This design was run with a modified .lib file in place of the original IHP SG13G2 PDK's. Gate delays, capacitances and power were changed (see the excerpt below), so these are not the results of the original IHP SG13G2. The PDK's .lef, .gds and wire RC files are unchanged.

<file path="config.mk">
export PLATFORM = ihp-sg13g2
export DESIGN_NAME = tx_burst_sched_flat
export DESIGN_NICKNAME = d
export VERILOG_FILES = /design/src/rtl/tx_burst_sched_if.sv /design/src/rtl/tx_burst_sched.sv /design/src/flat_wrapper.sv
export SDC_FILE = /design/constraint.sdc
export NUM_CORES = 1
export LEC_CHECK = 0
export BUFFER_PORTS_ARGS = -buffer_cell sg13g2_buf_4
export CAP_MARGIN = 0
export CORE_AREA = 18 18 123 126
export CTS_CLUSTER_DIAMETER = 120
export DETAILED_ROUTE_END_ITERATION = 8
export DIE_AREA = 0 0 141 144
export LIB_FILES = /design/modified/sg13g2_stdcell_typ_1p20V_25C.lib
export PLACE_DENSITY = 0.81
export SLEW_MARGIN = 20
export SYNTH_ARGS = -nofsm -noshare
export SYNTH_HDL_FRONTEND = slang
export SYNTH_SLANG_ARGS = --single-unit
export TNS_END_PERCENT = 5
</file>
<file path="constraint.sdc">
create_clock -name clk -period 1.6 [get_ports clk]
set_clock_uncertainty 0.15 [all_clocks]
set_input_delay 0.24 -clock clk [delete_from_list [all_inputs] [get_ports clk]]
set_output_delay 0.24 -clock clk [all_outputs]
set_load 0.02 [all_outputs]
</file>
<file path="src/rtl/tx_burst_sched_if.sv">
// Control/status bundle between the burst controller and the transmit-filter sequencer.
interface tx_burst_sched_if #(
   parameter int LEN_BITS   = 16,
   parameter int PHASE_BITS = 2
);
   logic                  start;
   logic                  stop;
   logic [LEN_BITS-1:0]   burst_len;
   logic [8:0]            seed;
   logic                  filt_enable;
   logic                  symbol;
   logic [PHASE_BITS-1:0] phase;
   logic                  sym_strobe;
   logic                  busy;
   logic                  done;
   logic [LEN_BITS-1:0]   sym_count;

   modport master (
      output start, stop, burst_len, seed,
      input  filt_enable, symbol, phase, sym_strobe, busy, done, sym_count
   );

   modport slave (
      input  start, stop, burst_len, seed,
      output filt_enable, symbol, phase, sym_strobe, busy, done, sym_count
   );
endinterface

</file>
<file path="src/rtl/tx_burst_sched.sv">
// Burst sequencer for the polyphase BPSK transmit filter: enable, phase, symbol strobe,
// PRBS9 symbols, then DEPTH symbols of tail padding before a one-cycle done pulse.
module tx_burst_sched #(
   parameter int   USAMPLE    = 4,
   parameter int   DEPTH      = 6,
   parameter int   LEN_BITS   = 16,
   parameter logic FLUSH_SYM  = 1'b0,
   parameter int   PHASE_BITS = $clog2(USAMPLE)
) (
   input  logic              clk,
   input  logic              rst,
   tx_burst_sched_if.slave   bus
);
   localparam int FC_BITS = (DEPTH < 2) ? 1 : $clog2(DEPTH);
   localparam logic [PHASE_BITS-1:0] PH_LAST = PHASE_BITS'(USAMPLE - 1);
   localparam logic [PHASE_BITS-1:0] PH_ONE  = PHASE_BITS'(1);
   localparam logic [LEN_BITS-1:0]   LEN_ONE = LEN_BITS'(1);
   localparam logic [LEN_BITS-1:0]   LEN_ZERO = LEN_BITS'(0);
   localparam logic [FC_BITS-1:0]    FC_LAST = FC_BITS'(DEPTH - 1);
   localparam logic [FC_BITS-1:0]    FC_ONE  = FC_BITS'(1);

   typedef enum logic [1:0] {
      ST_IDLE  = 2'd0,
      ST_RUN   = 2'd1,
      ST_FLUSH = 2'd2,
      ST_DONE  = 2'd3
   } state_t;

   state_t                state_r;
   logic [8:0]            prbs_r;
   logic                  stop_r;
   logic [LEN_BITS-1:0]   len_r;
   logic [FC_BITS-1:0]    flush_cnt_r;
   logic                  fe_r;
   logic                  symbol_r;
   logic [PHASE_BITS-1:0] phase_r;
   logic                  busy_r;
   logic                  done_r;
   logic [LEN_BITS-1:0]   sym_count_r;
   logic                  strobe_s;
   logic                  end_s;
   logic [8:0]            seed_s;

   function automatic logic [8:0] prbs9_next(input logic [8:0] cur);
      return {cur[7:0], cur[8] ^ cur[4]};
   endfunction

   // Strobe decode, burst-end decision and seed substitution
   always_comb begin
      strobe_s = fe_r & (phase_r == PH_LAST);
      end_s    = 1'b0;
      seed_s   = bus.seed;
      if (strobe_s) begin
         end_s = ((len_r != LEN_ZERO) && ((sym_count_r + LEN_ONE) == len_r)) | stop_r | bus.stop;
      end else begin
         end_s = 1'b0;
      end
      if (bus.seed == 9'd0) begin
         seed_s = 9'h1FF;
      end else begin
         seed_s = bus.seed;
      end
   end

   // Sequencer FSM with all registered outputs
   always_ff @(posedge clk) begin
      if (rst) begin
         state_r     <= ST_IDLE;
         prbs_r      <= 9'h1FF;
         stop_r      <= 1'b0;
         len_r       <= LEN_ZERO;
         flush_cnt_r <= '0;
         fe_r        <= 1'b0;
         symbol_r    <= 1'b0;
         phase_r     <= '0;
         busy_r      <= 1'b0;
         done_r      <= 1'b0;
         sym_count_r <= LEN_ZERO;
      end else begin
         done_r <= 1'b0;
         case (state_r)
            ST_IDLE: begin
               if (bus.start) begin
                  state_r     <= ST_RUN;
                  prbs_r      <= seed_s;
                  len_r       <= bus.burst_len;
                  sym_count_r <= LEN_ZERO;
                  stop_r      <= 1'b0;
                  fe_r        <= 1'b1;
                  busy_r      <= 1'b1;
                  phase_r     <= '0;
                  symbol_r    <= seed_s[8];
               end
            end
            ST_RUN: begin
               phase_r <= phase_r + PH_ONE;
               if (strobe_s) begin
                  prbs_r      <= prbs9_next(prbs_r);
                  sym_count_r <= sym_count_r + LEN_ONE;
                  if (end_s) begin
                     state_r     <= ST_FLUSH;
                     stop_r      <= 1'b0;
                     flush_cnt_r <= '0;
                     symbol_r    <= FLUSH_SYM;
                  end else begin
                     // Next symbol is the MSB of the shifted register
                     symbol_r <= prbs_r[7];
                  end
               end else if (bus.stop) begin
                  stop_r <= 1'b1;
               end
            end
            ST_FLUSH: begin
               phase_r <= phase_r + PH_ONE;
               if (strobe_s) begin
                  if (flush_cnt_r == FC_LAST) begin
                     state_r  <= ST_DONE;
                     fe_r     <= 1'b0;
                     busy_r   <= 1'b0;
                     done_r   <= 1'b1;
                     phase_r  <= '0;
                     symbol_r <= 1'b0;
                  end else begin
                     flush_cnt_r <= flush_cnt_r + FC_ONE;
                  end
               end
            end
            ST_DONE: begin
               state_r <= ST_IDLE;
            end
            default: begin
               state_r  <= ST_IDLE;
               fe_r     <= 1'b0;
               busy_r   <= 1'b0;
               phase_r  <= '0;
               symbol_r <= 1'b0;
               stop_r   <= 1'b0;
            end
         endcase
      end
   end

   assign bus.filt_enable = fe_r;
   assign bus.symbol      = symbol_r;
   assign bus.phase       = phase_r;
   assign bus.sym_strobe  = strobe_s;
   assign bus.busy        = busy_r;
   assign bus.done        = done_r;
   assign bus.sym_count   = sym_count_r;
endmodule

</file>
<file path="src/flat_wrapper.sv">
// flat-port wrapper written by rule: the top's interface ports become plain ports
module tx_burst_sched_flat 
#(
   parameter int   USAMPLE    = 4,
   parameter int   DEPTH      = 6,
   parameter int   LEN_BITS   = 16,
   parameter logic FLUSH_SYM  = 1'b0,
   parameter int   PHASE_BITS = $clog2(USAMPLE)
)
  (clk, rst, bus_start, bus_stop, bus_burst_len, bus_seed, bus_filt_enable, bus_symbol, bus_phase, bus_sym_strobe, bus_busy, bus_done, bus_sym_count);
  tx_burst_sched_if #(.LEN_BITS(LEN_BITS), .PHASE_BITS(PHASE_BITS)) bus_i ();
  input  logic clk;
  input  logic rst;
  input wire logic [$bits(bus_i.start)-1:0] bus_start;
  input wire logic [$bits(bus_i.stop)-1:0] bus_stop;
  input wire logic [$bits(bus_i.burst_len)-1:0] bus_burst_len;
  input wire logic [$bits(bus_i.seed)-1:0] bus_seed;
  output wire logic [$bits(bus_i.filt_enable)-1:0] bus_filt_enable;
  output wire logic [$bits(bus_i.symbol)-1:0] bus_symbol;
  output wire logic [$bits(bus_i.phase)-1:0] bus_phase;
  output wire logic [$bits(bus_i.sym_strobe)-1:0] bus_sym_strobe;
  output wire logic [$bits(bus_i.busy)-1:0] bus_busy;
  output wire logic [$bits(bus_i.done)-1:0] bus_done;
  output wire logic [$bits(bus_i.sym_count)-1:0] bus_sym_count;
  assign bus_i.start = bus_start;
  assign bus_i.stop = bus_stop;
  assign bus_i.burst_len = bus_burst_len;
  assign bus_i.seed = bus_seed;
  assign bus_filt_enable = bus_i.filt_enable;
  assign bus_symbol = bus_i.symbol;
  assign bus_phase = bus_i.phase;
  assign bus_sym_strobe = bus_i.sym_strobe;
  assign bus_busy = bus_i.busy;
  assign bus_done = bus_i.done;
  assign bus_sym_count = bus_i.sym_count;
  tx_burst_sched #(.USAMPLE(USAMPLE), .DEPTH(DEPTH), .LEN_BITS(LEN_BITS), .FLUSH_SYM(FLUSH_SYM), .PHASE_BITS(PHASE_BITS)) u_core (.clk(clk), .rst(rst), .bus(bus_i));
endmodule
</file>
<file path="ihp-sg13g2_excerpts/config.mk">
# Some lines of ihp-sg13g2/config.mk
# The design's config.mk overrides what is set with ?=.
export DONT_USE_CELLS += \
sg13g2_lgcp_1 \
sg13g2_sighold \
sg13g2_slgcp_1 \
sg13g2_dfrbp_2
export IO_PLACER_V ?= Metal2
export IO_PLACER_H ?= Metal3
export CORE_MARGIN ?= 17.5
export PLACE_DENSITY ?= 0.65
export MIN_ROUTING_LAYER    ?= Metal2
export MAX_ROUTING_LAYER    ?= Metal5
</file>
<file path="ihp-sg13g2_excerpts/tech.lef">
# Some lines of ihp-sg13g2/lef/sg13g2_tech.lef
LAYER Metal1
  TYPE ROUTING ;
  DIRECTION HORIZONTAL ;
  PITCH 0.42 ;
  WIDTH 0.16 ;
END Metal1
LAYER Metal2
  TYPE ROUTING ;
  DIRECTION VERTICAL ;
  PITCH 0.48 ;
  WIDTH 0.20 ;
END Metal2
LAYER Metal3
  TYPE ROUTING ;
  DIRECTION HORIZONTAL ;
  PITCH 0.42 ;
  WIDTH 0.20 ;
END Metal3
LAYER Metal4
  TYPE ROUTING ;
  DIRECTION VERTICAL ;
  PITCH 0.48 ;
  WIDTH 0.20 ;
END Metal4
LAYER Metal5
  TYPE ROUTING ;
  DIRECTION HORIZONTAL ;
  PITCH 0.42 ;
  WIDTH 0.20 ;
END Metal5
# Some lines of ihp-sg13g2/lef/sg13g2_stdcell.lef
SITE CoreSite
  CLASS CORE ;
  SIZE 0.48 BY 3.78 ;
END CoreSite
</file>
<file path="ihp-sg13g2_excerpts/setRC.tcl">
# Some lines of ihp-sg13g2/setRC.tcl
# Resistance in kohm and capacitance in pF, per um of wire. Final timing uses extracted values instead.
set_layer_rc -layer Metal2 -resistance 2.53519E-03 -capacitance 1.69121E-04
set_layer_rc -layer Metal3 -resistance 1.54329E-03 -capacitance 1.82832E-04
set_layer_rc -layer Metal4 -resistance 6.31424E-04 -capacitance 1.66454E-04
set_layer_rc -layer Metal5 -resistance 6.84051E-04 -capacitance 8.57431E-05
set_wire_rc -signal -resistance 2.07259E-03 -capacitance 1.73072E-04
set_wire_rc -clock -resistance 2.48603E-03 -capacitance 1.44812E-04
</file>
<file path="ihp-sg13g2_excerpts/modified/cells.lib">
/* modified .lib (not the original values) */
/* An excerpt, not the whole library; the values are the modified ones that the flow read. Cells:
   for some kinds of gate, the type with the most instances after synthesis (run 1). It also covers
   part of the worst setup path after synthesis (run 1). Some of that path's arcs have their delay
   table, with only the index points near the path's slews and loads. Where several tables fit an
   arc's edges, the slowest sets its delay; tables that set no delay on this path are left out.
   Further tables are examples, with their first few index points only. Everything else is left out.
   */
/* /design/modified/sg13g2_stdcell_typ_1p20V_25C.lib (modified) */
library (sg13g2_stdcell_typ_1p20V_25C) {
  delay_model : table_lookup;
  capacitive_load_unit (1,pf);
  leakage_power_unit : "1pW";
  time_unit : "1ns";
  voltage_unit : "1V";
  input_threshold_pct_fall : 50;
  input_threshold_pct_rise : 50;
  nom_voltage : 1.2;
  output_threshold_pct_fall : 50;
  output_threshold_pct_rise : 50;
  slew_lower_threshold_pct_fall : 20;
  slew_lower_threshold_pct_rise : 20;
  slew_upper_threshold_pct_fall : 80;
  slew_upper_threshold_pct_rise : 80;
  power_lut_template (POWER_7x7ds1) {
    variable_1 : input_transition_time;
    variable_2 : total_output_net_capacitance;
  }
  lu_table_template (TIMING_DELAY_7x7ds1) {
    variable_1 : input_net_transition;
    variable_2 : total_output_net_capacitance;
  }
  power_lut_template (passive_POWER_7x1ds1) {
    variable_1 : input_transition_time;
  }
  cell (sg13g2_a21o_1) {
    area : 12.7008;
    pin (X) {
      direction : "output";
      function : "((A1*A2)+B1)";
      timing () {
        related_pin : "A1";
        timing_sense : positive_unate;
        timing_type : combinational;
        when : "!B1";
        cell_rise (TIMING_DELAY_7x7ds1) {
          index_1 ("0.0186, 0.0966, 0.174");
          index_2 ("0.001, 0.0234");
          values ( \
            "0.0589612, 0.110566", \
            "0.0851494, 0.136845", \
            "0.103709, 0.156224" \
          );
        }
      }
    }
    pin (A1) {
      direction : "input";
      capacitance : 0.00277193;
    }
    pin (A2) {
      direction : "input";
      capacitance : 0.00286349;
    }
    pin (B1) {
      direction : "input";
      capacitance : 0.00268426;
    }
  }
  cell (sg13g2_a21oi_1) {
    area : 9.072;
    cell_leakage_power : 38.9222;
    pin (Y) {
      direction : "output";
      function : "!((A1*A2)+B1)";
      internal_power () {
        related_pin : "B1";
        rise_power (POWER_7x7ds1) {
          index_1 ("0.0186, 0.0966");
          index_2 ("0.001, 0.0234, 0.039");
          values ( \
            "0.00218273, 0.00261823, 0.00257806", \
            "0.00212488, 0.00237601, 0.00242276" \
          );
        }
      }
    }
    pin (A1) {
      direction : "input";
      capacitance : 0.0030742;
    }
    pin (A2) {
      direction : "input";
      capacitance : 0.00311048;
    }
    pin (B1) {
      direction : "input";
      capacitance : 0.00293586;
    }
  }
  cell (sg13g2_and4_1) {
    area : 14.5152;
    cell_leakage_power : 60.7636;
    pin (X) {
      direction : "output";
      function : "(A*B*C*D)";
      timing () {
        related_pin : "D";
        timing_sense : positive_unate;
        timing_type : combinational;
        cell_rise (TIMING_DELAY_7x7ds1) {
          index_1 ("0.0186, 0.0966");
          index_2 ("0.001, 0.0234");
          values ( \
            "0.184363, 0.29372", \
            "0.221257, 0.331119" \
          );
        }
      }
    }
    pin (A) {
      direction : "input";
      capacitance : 0.00184842;
    }
    pin (B) {
      direction : "input";
      capacitance : 0.00194672;
    }
    pin (C) {
      direction : "input";
      capacitance : 0.00194313;
    }
    pin (D) {
      direction : "input";
      capacitance : 0.00194934;
    }
  }
  cell (sg13g2_buf_1) {
    area : 7.2576;
    cell_leakage_power : 66.1902;
    pin (X) {
      direction : "output";
      function : "A";
    }
    pin (A) {
      direction : "input";
      capacitance : 0.00165227;
    }
  }
  cell (sg13g2_buf_16) {
    area : 45.36;
    pin (X) {
      direction : "output";
      function : "A";
      timing () {
        related_pin : "A";
        timing_sense : positive_unate;
        timing_type : combinational;
        cell_rise (TIMING_DELAY_7x7ds1) {
          index_1 ("0.0186, 0.0966, 0.174");
          index_2 ("0.001, 0.3744");
          values ( \
            "0.0408578, 0.0948577", \
            "0.0683353, 0.123206", \
            "0.086159, 0.142502" \
          );
        }
      }
    }
    pin (A) {
      direction : "input";
      capacitance : 0.0124464;
    }
  }
  cell (sg13g2_dfrbpq_1) {
    area : 48.9888;
    cell_leakage_power : 260.363;
    pin (Q) {
      direction : "output";
      function : "IQ";
      timing () {
        related_pin : "CLK";
        timing_sense : non_unate;
        timing_type : rising_edge;
        cell_rise (TIMING_DELAY_7x7ds1) {
          index_1 ("0.0186, 0.0966");
          index_2 ("0.0234, 0.039, 0.0648");
          values ( \
            "0.232634, 0.278116, 0.353579", \
            "0.272687, 0.318291, 0.393378" \
          );
        }
      }
    }
    pin (CLK) {
      direction : "input";
      capacitance : 0.00224344;
      internal_power () {
        rise_power (passive_POWER_7x1ds1) {
          index_1 ("0.0186, 0.0966");
          values ( \
            "0.0187796, 0.0181228" \
          );
        }
      }
    }
    pin (D) {
      direction : "input";
      capacitance : 0.00114989;
    }
    pin (RESET_B) {
      direction : "input";
      capacitance : 0.00412019;
    }
    ff (IQ,IQN) {
      clear : "RESET_B'";
      clocked_on : "CLK";
      next_state : "D";
    }
  }
  cell (sg13g2_inv_1) {
    area : 5.4432;
    cell_leakage_power : 23.9412;
    pin (Y) {
      direction : "output";
      function : "!(A)";
      timing () {
        related_pin : "A";
        timing_sense : negative_unate;
        timing_type : combinational;
        cell_rise (TIMING_DELAY_7x7ds1) {
          index_1 ("0.0186, 0.0966, 0.174");
          index_2 ("0.001, 0.0234");
          values ( \
            "0.0248833, 0.102725", \
            "0.0481984, 0.154129", \
            "0.0598458, 0.194846" \
          );
        }
      }
    }
    pin (A) {
      direction : "input";
      capacitance : 0.00215059;
    }
  }
  cell (sg13g2_mux2_1) {
    area : 18.144;
    cell_leakage_power : 128.096;
    pin (X) {
      direction : "output";
      function : "(!S*A0)+(S*A1)";
      timing () {
        related_pin : "S";
        timing_sense : negative_unate;
        timing_type : combinational;
        when : "(A0 * !A1)";
        cell_fall (TIMING_DELAY_7x7ds1) {
          index_1 ("0.0186, 0.0966, 0.174");
          index_2 ("0.001, 0.0234");
          values ( \
            "0.121974, 0.180122", \
            "0.151353, 0.209437", \
            "0.170074, 0.228055" \
          );
        }
      }
    }
    pin (A0) {
      direction : "input";
      capacitance : 0.00275274;
    }
    pin (A1) {
      direction : "input";
      capacitance : 0.00285576;
    }
    pin (S) {
      direction : "input";
      capacitance : 0.00499981;
    }
  }
  cell (sg13g2_nand2_1) {
    area : 7.2576;
    cell_leakage_power : 29.2484;
    pin (Y) {
      direction : "output";
      function : "!(A*B)";
      internal_power () {
        related_pin : "B";
        rise_power (POWER_7x7ds1) {
          index_1 ("0.0186, 0.0966, 0.174");
          index_2 ("0.001, 0.0234, 0.039");
          values ( \
            "0.00270459, 0.00290915, 0.00287493", \
            "0.00249308, 0.00272041, 0.00272762", \
            "0.00265438, 0.00263491, 0.00268636" \
          );
        }
      }
    }
    pin (A) {
      direction : "input";
      capacitance : 0.0024819;
    }
    pin (B) {
      direction : "input";
      capacitance : 0.00256118;
    }
  }
  cell (sg13g2_nand3_1) {
    area : 9.072;
    pin (Y) {
      direction : "output";
      function : "!(A*B*C)";
      timing () {
        related_pin : "C";
        timing_sense : negative_unate;
        timing_type : combinational;
        cell_fall (TIMING_DELAY_7x7ds1) {
          index_1 ("0.0186, 0.0966");
          index_2 ("0.001, 0.0234");
          values ( \
            "0.050293, 0.169411", \
            "0.0729458, 0.196911" \
          );
        }
      }
    }
    pin (A) {
      direction : "input";
      capacitance : 0.0024766;
    }
    pin (B) {
      direction : "input";
      capacitance : 0.00258816;
    }
    pin (C) {
      direction : "input";
      capacitance : 0.00256209;
    }
  }
  cell (sg13g2_nor2_1) {
    area : 7.2576;
    cell_leakage_power : 52.2418;
    pin (Y) {
      direction : "output";
      function : "!(A+B)";
      timing () {
        related_pin : "A";
        timing_sense : negative_unate;
        timing_type : combinational;
        cell_rise (TIMING_DELAY_7x7ds1) {
          index_1 ("0.0186, 0.0966");
          index_2 ("0.001, 0.0234");
          values ( \
            "0.0322999, 0.133146", \
            "0.0505202, 0.157111" \
          );
        }
      }
    }
    pin (A) {
      direction : "input";
      capacitance : 0.0022501;
    }
    pin (B) {
      direction : "input";
      capacitance : 0.0021601;
    }
  }
  cell (sg13g2_o21ai_1) {
    area : 9.072;
    cell_leakage_power : 88.648;
    pin (Y) {
      direction : "output";
      function : "!((A1+A2)*B1)";
      timing () {
        related_pin : "B1";
        timing_sense : negative_unate;
        timing_type : combinational;
        when : "(!A1 * A2)";
        cell_rise (TIMING_DELAY_7x7ds1) {
          index_1 ("0.0186, 0.0966, 0.174");
          index_2 ("0.001, 0.0234");
          values ( \
            "0.0222796, 0.0882835", \
            "0.0424932, 0.125168", \
            "0.0531355, 0.155933" \
          );
        }
      }
    }
    pin (A1) {
      direction : "input";
      capacitance : 0.00343898;
    }
    pin (A2) {
      direction : "input";
      capacitance : 0.00340741;
    }
    pin (B1) {
      direction : "input";
      capacitance : 0.00327382;
    }
  }
  cell (sg13g2_or2_1) {
    area : 9.072;
    cell_leakage_power : 39.0643;
    pin (X) {
      direction : "output";
      function : "(A+B)";
      timing () {
        related_pin : "A";
        timing_sense : positive_unate;
        timing_type : combinational;
        cell_rise (TIMING_DELAY_7x7ds1) {
          index_1 ("0.0186, 0.0966, 0.174");
          index_2 ("0.001, 0.0234, 0.039");
          values ( \
            "0.0614397, 0.133352, 0.180694", \
            "0.101948, 0.174431, 0.22183", \
            "0.128072, 0.201502, 0.248857" \
          );
        }
      }
    }
    pin (A) {
      direction : "input";
      capacitance : 0.00222187;
    }
    pin (B) {
      direction : "input";
      capacitance : 0.00206741;
    }
  }
  cell (sg13g2_tiehi) {
    area : 7.2576;
    cell_leakage_power : 34.8397;
    pin (L_HI) {
      direction : "output";
      function : "1";
    }
  }
  cell (sg13g2_xnor2_1) {
    area : 14.5152;
    cell_leakage_power : 95.4358;
    pin (Y) {
      direction : "output";
      function : "!(A^B)";
      timing () {
        related_pin : "A";
        timing_sense : non_unate;
        timing_type : combinational;
        cell_rise (TIMING_DELAY_7x7ds1) {
          index_1 ("0.0186, 0.0966, 0.174");
          index_2 ("0.001, 0.0234");
          values ( \
            "0.0516763, 0.177094", \
            "0.0778409, 0.207654", \
            "0.0940948, 0.234049" \
          );
        }
      }
    }
    pin (A) {
      direction : "input";
      capacitance : 0.00387904;
    }
    pin (B) {
      direction : "input";
      capacitance : 0.00351093;
    }
  }
}
</file>
Results with the modified .lib:
* Word level (Yosys, flattened, before mapping)
Cells that the tools add are included.
Storage, ports and cells: output and inout bits 23, register bits 52, word-level logic and storage cells 87
Cells by class: reductions and logical operators 17, muxes and demuxes 37, bitwise operators 6, equality and inequality tests 14, $add $sub $neg 3
Operator list (count):
- two-way mux 16 bit | 2
- case mux 16 bit (2 select lines) | 1
- two-way mux 9 bit | 3
- case mux 9 bit (2 select lines) | 1
- adder 16 x 1 -> 16 bit, second input constant | 1
- == test 16 bit | 1
- two-way mux 2 bit | 8
- nonzero test 16 bit | 1
- AND reduction 5 bit | 3
- two-way mux 1 bit | 12
- two-way mux 3 bit | 4
- zero test 9 bit | 1
- != test 2 bit, second input constant | 4
- case mux 2 bit (4 select lines) | 1
- AND reduction 4 bit | 2
- == test 2 bit, second input constant | 3
- case mux 2 bit (3 select lines) | 1
- case mux 3 bit (2 select lines) | 1
- nonzero test 2 bit | 3
- != test 2 x 1 -> 1 bit, second input constant | 2
- case mux 1 bit (2 select lines) | 2
- AND reduction 2 bit | 2
- adder 3 x 1 -> 3 bit, second input constant | 1
- == test 3 bit, second input constant | 1
- 14 further kinds | 16

* Depth between registers and ports, before layout
Gate-level depths: netlist (run 1).
depth after elaboration 9, mapped depth 11, depth with buffers taken out 8

* Worst setup path after synthesis (run 1)
Ideal clock, no wire load.
kind flip-flop to flip-flop, start register u_core.sym_count_r[2] (netlist: u_core.bus.sym_count[2]), end register u_core.state_r[1], required time 1.330 ns, stages on the path, launching flop included 11, arrival time 1.313 ns, setup slack 0.017 ns, period minus slack after synthesis 1.583 ns, path through dfrbpq_1 -> buf_16 -> and4_1 -> buf_1 -> and4_1 -> buf_2 -> mux2_1 -> o21ai_1 -> nand3_1 -> o21ai_1 -> a21o_1
Between the ends: word-level cells in the longest chain between the ends 8
Ends and longest elaborated chain:
- from (decl) | RTL line tx_burst_sched.sv:39 | logic [LEN_BITS-1:0] sym_count_r;
- from (signal assigned) | RTL line tx_burst_sched.sv:99 | sym_count_r <= sym_count_r + LEN_ONE;
- adder 16 x 1 -> 16 bit | RTL line tx_burst_sched.sv:54 | end_s = ((len_r != LEN_ZERO) && ((sym_count_r + LEN_ONE) == len_r)) | stop_r | bus.stop;
- == test 16 bit | RTL line tx_burst_sched.sv:54
- logical AND 1 bit | RTL line tx_burst_sched.sv:54
- bitwise OR 1 bit (2 in series) | RTL line tx_burst_sched.sv:54
- two-way mux 1 bit | RTL line tx_burst_sched.sv:53 | if (strobe_s) begin
- != test 2 x 1 -> 1 bit (no source line)
- AND reduction 5 bit (no source line)
- to (signal assigned) | RTL line tx_burst_sched.sv:68 | state_r <= ST_IDLE;
- to (signal assigned) | RTL line tx_burst_sched.sv:84 | state_r <= ST_RUN;
- to (signal assigned) | RTL line tx_burst_sched.sv:101 | state_r <= ST_FLUSH;
- to (decl) | RTL line tx_burst_sched.sv:29 | state_t state_r;
Every way passes these cells. A chain may end at the register's enable or synchronous reset.

* Worst setup path in the final report (run 1)
start register u_core.sym_count_r[6] (netlist: u_core.bus.sym_count[6]), end register u_core.flush_cnt_r[1]
Between the ends: word-level cells in the longest chain between the ends 8
Ends and longest elaborated chain:
- adder 16 x 1 -> 16 bit | RTL line tx_burst_sched.sv:54
- == test 16 bit | RTL line tx_burst_sched.sv:54
- logical AND 1 bit | RTL line tx_burst_sched.sv:54
- bitwise OR 1 bit (2 in series) | RTL line tx_burst_sched.sv:54
- two-way mux 1 bit | RTL line tx_burst_sched.sv:53
- != test 2 x 1 -> 1 bit (no source line)
- AND reduction 5 bit (no source line)
- to (signal assigned) | RTL line tx_burst_sched.sv:124 | flush_cnt_r <= flush_cnt_r + FC_ONE;
- to (decl) | RTL line tx_burst_sched.sv:33 | logic [FC_BITS-1:0] flush_cnt_r;
Every way passes these cells.

* Cells and area after synthesis (run 1), for the excerpt's cell types
Cells by type:
- dfrbpq_1 | count 52, total area 2547.4 µm²
- nand2_1 | count 51, total area 370.1 µm²
- a21oi_1 | count 47, total area 426.4 µm²
- nor2_1 | count 46, total area 333.8 µm²
- buf_1 | count 39, total area 283.0 µm²
- o21ai_1 | count 27, total area 244.9 µm²
- inv_1 | count 21, total area 114.3 µm²
- nand3_1 | count 12, total area 108.9 µm²
- or2_1 | count 9, total area 81.6 µm²
- xnor2_1 | count 8, total area 116.1 µm²
- and4_1 | count 5, total area 72.6 µm²
- mux2_1 | count 4, total area 72.6 µm²
- a21o_1 | count 3, total area 38.1 µm²
- buf_16 | count 2, total area 90.7 µm²
- tiehi | count 1, total area 7.3 µm²
- types not in the excerpt (19) | count 119, total area 1376.7 µm²
- all cells | count 446, total area 6284.6 µm²

* Worst setup path after synthesis (run 1), arc by arc
Ideal clock, no wire load.
Start of the path: kind flip-flop to flip-flop, launch clock arrival 0.0000 ns
Arcs:
- dfrbpq_1 | pins CLK -> Q, edges rise -> rise, input slew 0.0000 ns, fanout 2, load capacitance 0.0327 pF, cell delay 0.2500 ns, output arrival 0.2500 ns
- buf_16 | pins A -> X, edges rise -> rise, input slew 0.1472 ns, fanout 8, load capacitance 0.0212 pF, cell delay 0.0830 ns, output arrival 0.3331 ns
- and4_1 | pins C -> X, edges rise -> rise, input slew 0.0187 ns, fanout 1, load capacitance 0.0017 pF, cell delay 0.1824 ns, output arrival 0.5155 ns
- buf_1 | pins A -> X, edges rise -> rise, input slew 0.0465 ns, fanout 4, load capacitance 0.0102 pF, cell delay 0.0647 ns, output arrival 0.5802 ns
- and4_1 | pins D -> X, edges rise -> rise, input slew 0.0380 ns, fanout 1, load capacitance 0.0019 pF, cell delay 0.1981 ns, output arrival 0.7783 ns
- buf_2 | pins A -> X, edges rise -> rise, input slew 0.0466 ns, fanout 6, load capacitance 0.0212 pF, cell delay 0.0734 ns, output arrival 0.8517 ns
- mux2_1 | pins S -> X, edges rise -> fall, input slew 0.0401 ns, fanout 1, load capacitance 0.0032 pF, cell delay 0.1357 ns, output arrival 0.9875 ns
- o21ai_1 | pins B1 -> Y, edges fall -> rise, input slew 0.0320 ns, fanout 2, load capacitance 0.0053 pF, cell delay 0.0391 ns, output arrival 1.0265 ns
- nand3_1 | pins C -> Y, edges rise -> fall, input slew 0.0770 ns, fanout 1, load capacitance 0.0032 pF, cell delay 0.0794 ns, output arrival 1.1059 ns
- o21ai_1 | pins A2 -> Y, edges fall -> rise, input slew 0.0594 ns, fanout 3, load capacitance 0.0098 pF, cell delay 0.1168 ns, output arrival 1.2227 ns
- a21o_1 | pins A1 -> X, edges rise -> rise, input slew 0.1157 ns, fanout 1, load capacitance 0.0011 pF, cell delay 0.0901 ns, output arrival 1.3128 ns
End of the path: arrival time 1.3128 ns, required time 1.3295 ns, setup slack 0.0167 ns

Results with the modified .lib:
==> results.md, run 1 <==
- Setup TNS: 0 ps
- Later-pin clock latency in the skew report: 160 ps
- Tightest Pin Transition: 187.3 ps
- Layout cell share with drive strength beyond 1: 12.39%
- Crit path kind: reg -> reg
- Finished Layout Cells: 565
- Vias in the first global route: 3,249
- Worst Path Arrival: 1410 ps
- Synth area leaders: dfrbpq_1 (41%), a21oi_1 (6.8%), nand2_1 (5.9%)
- Max-fanout violation count: 0
- CTS tree: built
- DRT Pass-1 Iters: 4
- Drt first-iter violations: 267
- Routed WL per cell: 21.39 um
- Pwr Total: 4.039 mW
- Synth cell count leaders: dfrbpq_1 (52), nand2_1 (51), a21oi_1 (47)
- Die height: 144 um
- Period Utilization, post-route: 95.23%
- Hold WS: 51.40 ps
- Largest fanout on the critical path: 3
- CP Launch Type: flip-flop
- Initial Util: 56.75%
- Max_cap viols: 0
- CTS buffer count: 9
- Fmax: 656.3 MHz
- Number of synthesized register bits: 52
- GR Util All Layers: 8.365%
- Final Slew Violations: 0
- CTS HTree Levels: 3
- Relative slew slack: 92.53%
- Critical Path RT: 1490 ps
- Area delta synth->final: 17.96%
- Main flop type after synthesis: dfrbpq_1
- Post-synthesis sequential area ratio: 40.53%
- Antenna violations before repair: 0
- Yosys top cell by area: dfrbpq_1
- Mean Syn Cell Area: 14.09 um^2
- Fill cell count: 594
- IO buf count: 51
- Area of the multi-input gates: 3070 um^2
- Post-route minimum period: 1524 ps
- Most frequent cell after synthesis: dfrbpq_1
- Maximum VDD drop: 0.006283 V
- Largest net degree at the start of global routing: 9
- Die Footprint: 20,300 um^2
- Setup violators final: 0
- R2r worst-path depth: 8
- Root Buffer: buf_4
- Tap cells: 0
- Die width: 141 um
- Clock transition at path regs: 40 ps
- Synth top area share: 40.53%
- Hold Path Stages: 2
- Placed cells: 549
- CP Capture Type: flip-flop
- Register area: 2551 um^2
- Final hold viol count: 0
- TritonCTS Sinks: 52
- Status: finished clean
- Maximum clock insertion buffer count: 2
- Cts hold-fix bufs: 0
- Netlist cell types: 34
- Antenna Nets Post-Route: 0
- DR DRC count: 0
- Lkg Pwr: 148.8 nW
- Synthesized cell area: 6285 um^2
- Grt ovf: 0
- RD Place Congestion: 0.5149
- DP HPWL: 9724 um
- Final nets: 592
- Vias post-DR: 3,300
- Core Area: 11,080 um^2
- Site Rows: 28
- Pwr dens: 544.8 nW/um^2
- First-pass GRT wire length: 19,760 um
- Number of diodes: 0
- Hold Path Class: in -> reg
- Cells after Synth: 446
- Yosys warns: 1
- Detailed Route WL: 12,080 um
- Ports: 52
- Vias per cell: 5.841
==> stage by stage <==
| step | util, % | setup slack [ps] | instance area [um^2] |
|---|---|---|---|
| 3_5_place_dp | 65.30 | 41.86 | 7232 |
| 6_report | 66.94 | 76.34 | 7414 |
| 2_1_floorplan | - | 16.73 | 6655 |
| 4_1_cts | 66.68 | 25.87 | 7385 |
| 3_3_place_gp | 65.30 | 87.15 | 7232 |
| 5_1_grt | 66.94 | -20.07 | 7414 |
==> cell type report <==
| class | instances | share of cell area, % |
|---|---|---|
| Clock buffer | 9 | 1.762 |
| Clock inverter | 4 | 0.2937 |
| Inverter | 22 | 1.640 |
| Multi-Input combinational cell | 321 | 41.41 |
| Sequential cell | 52 | 34.41 |
| Tie cell | 52 | 5.091 |
| Timing Repair Buffer | 105 | 15.39 |
==> final timing paths <==
check | from | to | slack [ps]
worst max register to register | u_core.bus.sym_count[6]$_SDFFE_PP0P_ | u_core.flush_cnt_r[1]$_SDFFE_PP0P_ | 80
worst min register to register | u_core.stop_r$_SDFFE_PP0P_ | u_core.stop_r$_SDFFE_PP0P_ | 120
worst max-delay path | u_core.bus.sym_count[6]$_SDFFE_PP0P_ | u_core.flush_cnt_r[1]$_SDFFE_PP0P_ | 80
worst min-delay path | rst | u_core.stop_r$_SDFFE_PP0P_ | 50
==> state kept, by name, summed over array words and instances, names as in the netlist <==
| register | flops |
|---|---|
| u_core.prbs_r | 9 |
| u_core.bus.filt_enable | 1 |
| u_core.bus.sym_count | 16 |
| u_core.bus.phase | 2 |
| u_core.stop_r | 1 |
| u_core.flush_cnt_r | 3 |
| u_core.bus.done | 1 |
| u_core.bus.symbol | 1 |
| u_core.state_r | 2 |
| u_core.len_r | 16 |
==> power breakdown <==
group | switching (mW) | internal (mW)
clock network | 0.258 | 0.301
registers | 0.0359 | 3.10
logic | 0.159 | 0.187
==> routing by layer <==
| layer | wire (um) | up-vias | share of wire, % | GRT usage, % |
|---|---|---|---|---|
| Metal5 | 0 | - | 0 | 0 |
| Metal4 | 430 | 0 | 3.6 | 0 |
| Metal3 | 4929 | 96 | 41 | 12.02 |
| Metal2 | 6724 | 1452 | 56 | 22.55 |
| Metal1 | - | 1752 | - | - |
==> timing repair <==
action,4_1_cts,5_1_grt
setup endpoints to repair,0,6
gates resized for setup,0,2
setup buffers,0,3
==> worst max-delay path, stage by stage, from the launching register on <==
cell      delay [ps]
dfrbpq_1         200
and4_1           270
and4_1           260
mux2_1           160
o21ai_1           50
nand3_1           90
o21ai_1          100
buf_2             80
o21ai_1           40
==> cells in the final DEF (no fill, tap or decap), types with 3 or more instances in the layout <==
| cell type | n |
|---|---|
| xnor2_1 | 8 |
| nor3_1 | 17 |
| buf_4 | 60 |
| a221oi_1 | 10 |
| and2_1 | 5 |
| mux2_1 | 4 |
| tiehi | 52 |
| o21ai_1 | 27 |
| a21oi_1 | 47 |
| buf_1 | 49 |
| a22oi_1 | 12 |
| or2_1 | 9 |
| xor2_1 | 6 |
| nand3_1 | 12 |
| inv_1 | 25 |
| and4_1 | 5 |
| or4_1 | 3 |
| nor2b_1 | 6 |
| nand4_1 | 14 |
| dfrbpq_1 | 50 |
| a21o_1 | 3 |
| nand2_1 | 51 |
| nand2b_1 | 15 |
| or3_1 | 4 |
| nor4_1 | 11 |
| nor2_1 | 46 |
| buf_2 | 5 |
==> cell families (layout without fill, tap and decap cells) <==
| group | Yosys count | after routing | share of synthesized area [%] |
|---|---|---|---|
| AOI/OAI and AO/OA | 99 | 99 | 15.67 |
| xor gates and xnor gates | 14 | 14 | 3.233 |
| buffers and inverters | 72 | 140 | 10.51 |
| DFF | 52 | 52 | 40.53 |
| muxes | 4 | 4 | 1.155 |
| other | 1 | 52 | 0.1155 |
| and+or+nand+nor | 204 | 204 | 28.78 |
Power figures use the tool's default switching activity.
==> run 2: changes to the inputs <==
CORE_AREA = 18 18 132 135   (was 18 18 123 126)
DIE_AREA = 0 0 150 153   (was 0 0 141 144)
PLACE_DENSITY = 0.7   (was 0.81)
clock period = 1.9 ns   (was 1.6 ns; I/O delays follow)
Results with the modified .lib:
==> results.md, run 2 (synthesized netlist as in run 1, its figures left out) <==
- Status: finished clean
- Site Rows: 30 (+7.1%)
- Tap cells: 0 (unchanged)
- R2R Setup Slk: 200 ps (+120 ps)
- Core Area: 12,900 um^2 (+16%)
- Pre-CTS WS: 227.8 ps (+186.0 ps)
- Grt ovf: 0 (unchanged)
- Post-route cell area: 7330 um^2 (-1.1%)
- Cts hold-fix bufs: 0 (unchanged)
- Maximum clock insertion buffer count: 2 (unchanged)
- Vias post-DR: 3,192 (-3.3%)
- Final hold viol count: 0 (unchanged)
- Layout cell share with drive strength beyond 1: 11.53% (-0.86 points)
- Clock transition at path regs: 30 ps (about the same)
- CTS buffer count: 9 (unchanged)
- Max-fanout violation count: 0 (unchanged)
- Initial Util: 48.72% (-8.0 points)
- Relative slew slack: 88.88% (-3.6 points)
- Hold Path Stages: 2 (unchanged)
- Antenna Nets Post-Route: 0 (unchanged)
- Antenna violations before repair: 0 (unchanged)
- Root Buffer: buf_4
- Pwr dens: 462.5 nW/um^2 (-15%)
- RSZ-0062 raised after global routing: no
- Later-pin clock latency in the skew report: 160 ps (about the same)
- Critical Path RT: 1790 ps (+300 ps)
- CTS tree: built
- Most common cell after layout, fill and taps aside: buf_4
- Max_cap viols: 0 (unchanged)
- Cts repair resizes: 0 (unchanged)
- Area after DPL: 7178 um^2 (-0.75%)
- DP HPWL: 9891 um (+1.7%)
- Worst Path Arrival: 1590 ps (+180 ps)
- Die width: 150 um (+6.4%)
- Die height: 153 um (+6.3%)
- IO buf count: 51 (unchanged)
- TritonCTS Sinks: 52 (unchanged)
- Maximum VDD drop: 0.009980 V (+59%)
- Hold Path Class: in -> reg
- CP Capture Type: flip-flop
- Vias in the first global route: 3,250 (+0.031%)
- Pwr Total: 3.390 mW (-16%)
- Most frequent cells in the layout: buf_4 (60), dfrbpq_1 (52), tiehi (52), nand2_1 (51), a21oi_1 (47)
- Detailed Route WL: 12,180 um (+0.78%)
- Final nets: 582 (-1.7%)
- GR Util All Layers: 7.492% (-0.87 points)
- Ports: 52 (unchanged)
- Fmax: 587.0 MHz (-11%)
- Core occupancy in the finished layout: 56.82% (-10 points)
- Drt first-iter violations: 183 (-31%)
- Post-route minimum period: 1704 ps (+179.9 ps)
- Crit path kind: reg -> reg
- First-pass GRT wire length: 19,990 um (+1.2%)
- Die Footprint: 22,950 um^2 (+13%)
- Number of diodes: 0 (unchanged)
- Setup TNS: 0 ps (unchanged)
- CTS HTree Levels: 3 (unchanged)
- Final Slew Violations: 0 (unchanged)
- Tightest Pin Transition: 278.8 ps (+91.46 ps)
- Routed WL per cell: 21.94 um (+2.6%)
- DR DRC count: 0 (unchanged)
- Setup Fix Bufs, Post-CTS: 0 (unchanged)
- CP Launch Type: flip-flop
- DRT Pass-1 Iters: 4 (unchanged)
- Vias per cell: 5.751 (-1.5%)
- Final WS setup: 196.5 ps (+120.1 ps)
- Area delta synth->final: 16.63%
- Period Utilization, post-route: 89.66% (-5.6 points)
- Setup violators final: 0 (unchanged)
- R2r worst-path depth: 7 (-1)
- Lkg Pwr: 217.7 nW (+46%)
- Largest net degree at the start of global routing: 9 (unchanged)
- Largest fanout on the critical path: 8 (+5)
- RD Place Congestion: 0.4958 (-3.7%)
[run 2: final timing paths]
path	from	endpoint
worst max-delay path	u_core.bus.sym_count[3]$_SDFFE_PP0P_	u_core.state_r[1]$_SDFFE_PP0P_
worst min-delay path	rst	u_core.stop_r$_SDFFE_PP0P_
worst max register to register	u_core.bus.sym_count[3]$_SDFFE_PP0P_	u_core.state_r[1]$_SDFFE_PP0P_
worst min register to register	u_core.stop_r$_SDFFE_PP0P_	u_core.stop_r$_SDFFE_PP0P_
[run 2: per-stage QoR]
step	instances	hold WS, ps
2_1_floorplan	497	96.82
3_3_place_gp	542	106.0
3_5_place_dp	542	110.5
4_1_cts	555	92.17
5_1_grt	555	87.07
6_report	555	96.49
[run 2: layout make-up]
type | count | area [um^2]
fillers | 751 | 5570
multi-input cells | 321 | 3070
flip-flops and latches | 52 | 2547
repair buffers | 95 | 1061
tie cells | 52 | 377.4
clock buffers | 9 | 130.6
inverters | 22 | 121.6
clock inverters | 4 | 21.77
[run 2: power breakdown]
group	internal (mW)	switching [mW]	total (mW)
clock network	0.253	0.212	0.465
registers	2.61	0.0306	2.64
logic	0.155	0.131	0.286
total	3.02	0.373	3.39
[run 2: layer usage]
metal   up-vias  share of wire [%]  routed length, um  global-route usage, %
Metal1     1735                  -                  -                      -
Metal4        9                1.5                181                      0
Metal3       64                 43               5225                  11.70
Metal5        -               0.41                 50                      0
Metal2     1384                 55               6721                  18.94
[run 2: worst max-delay path: stages (launching register included)]
cell and delay, ps:
dfrbpq_1 250, and4_1 270, and4_1 350, mux2_1 180, o21ai_1 50, nand3_1 90, o21ai_1 150, a21o_1 100
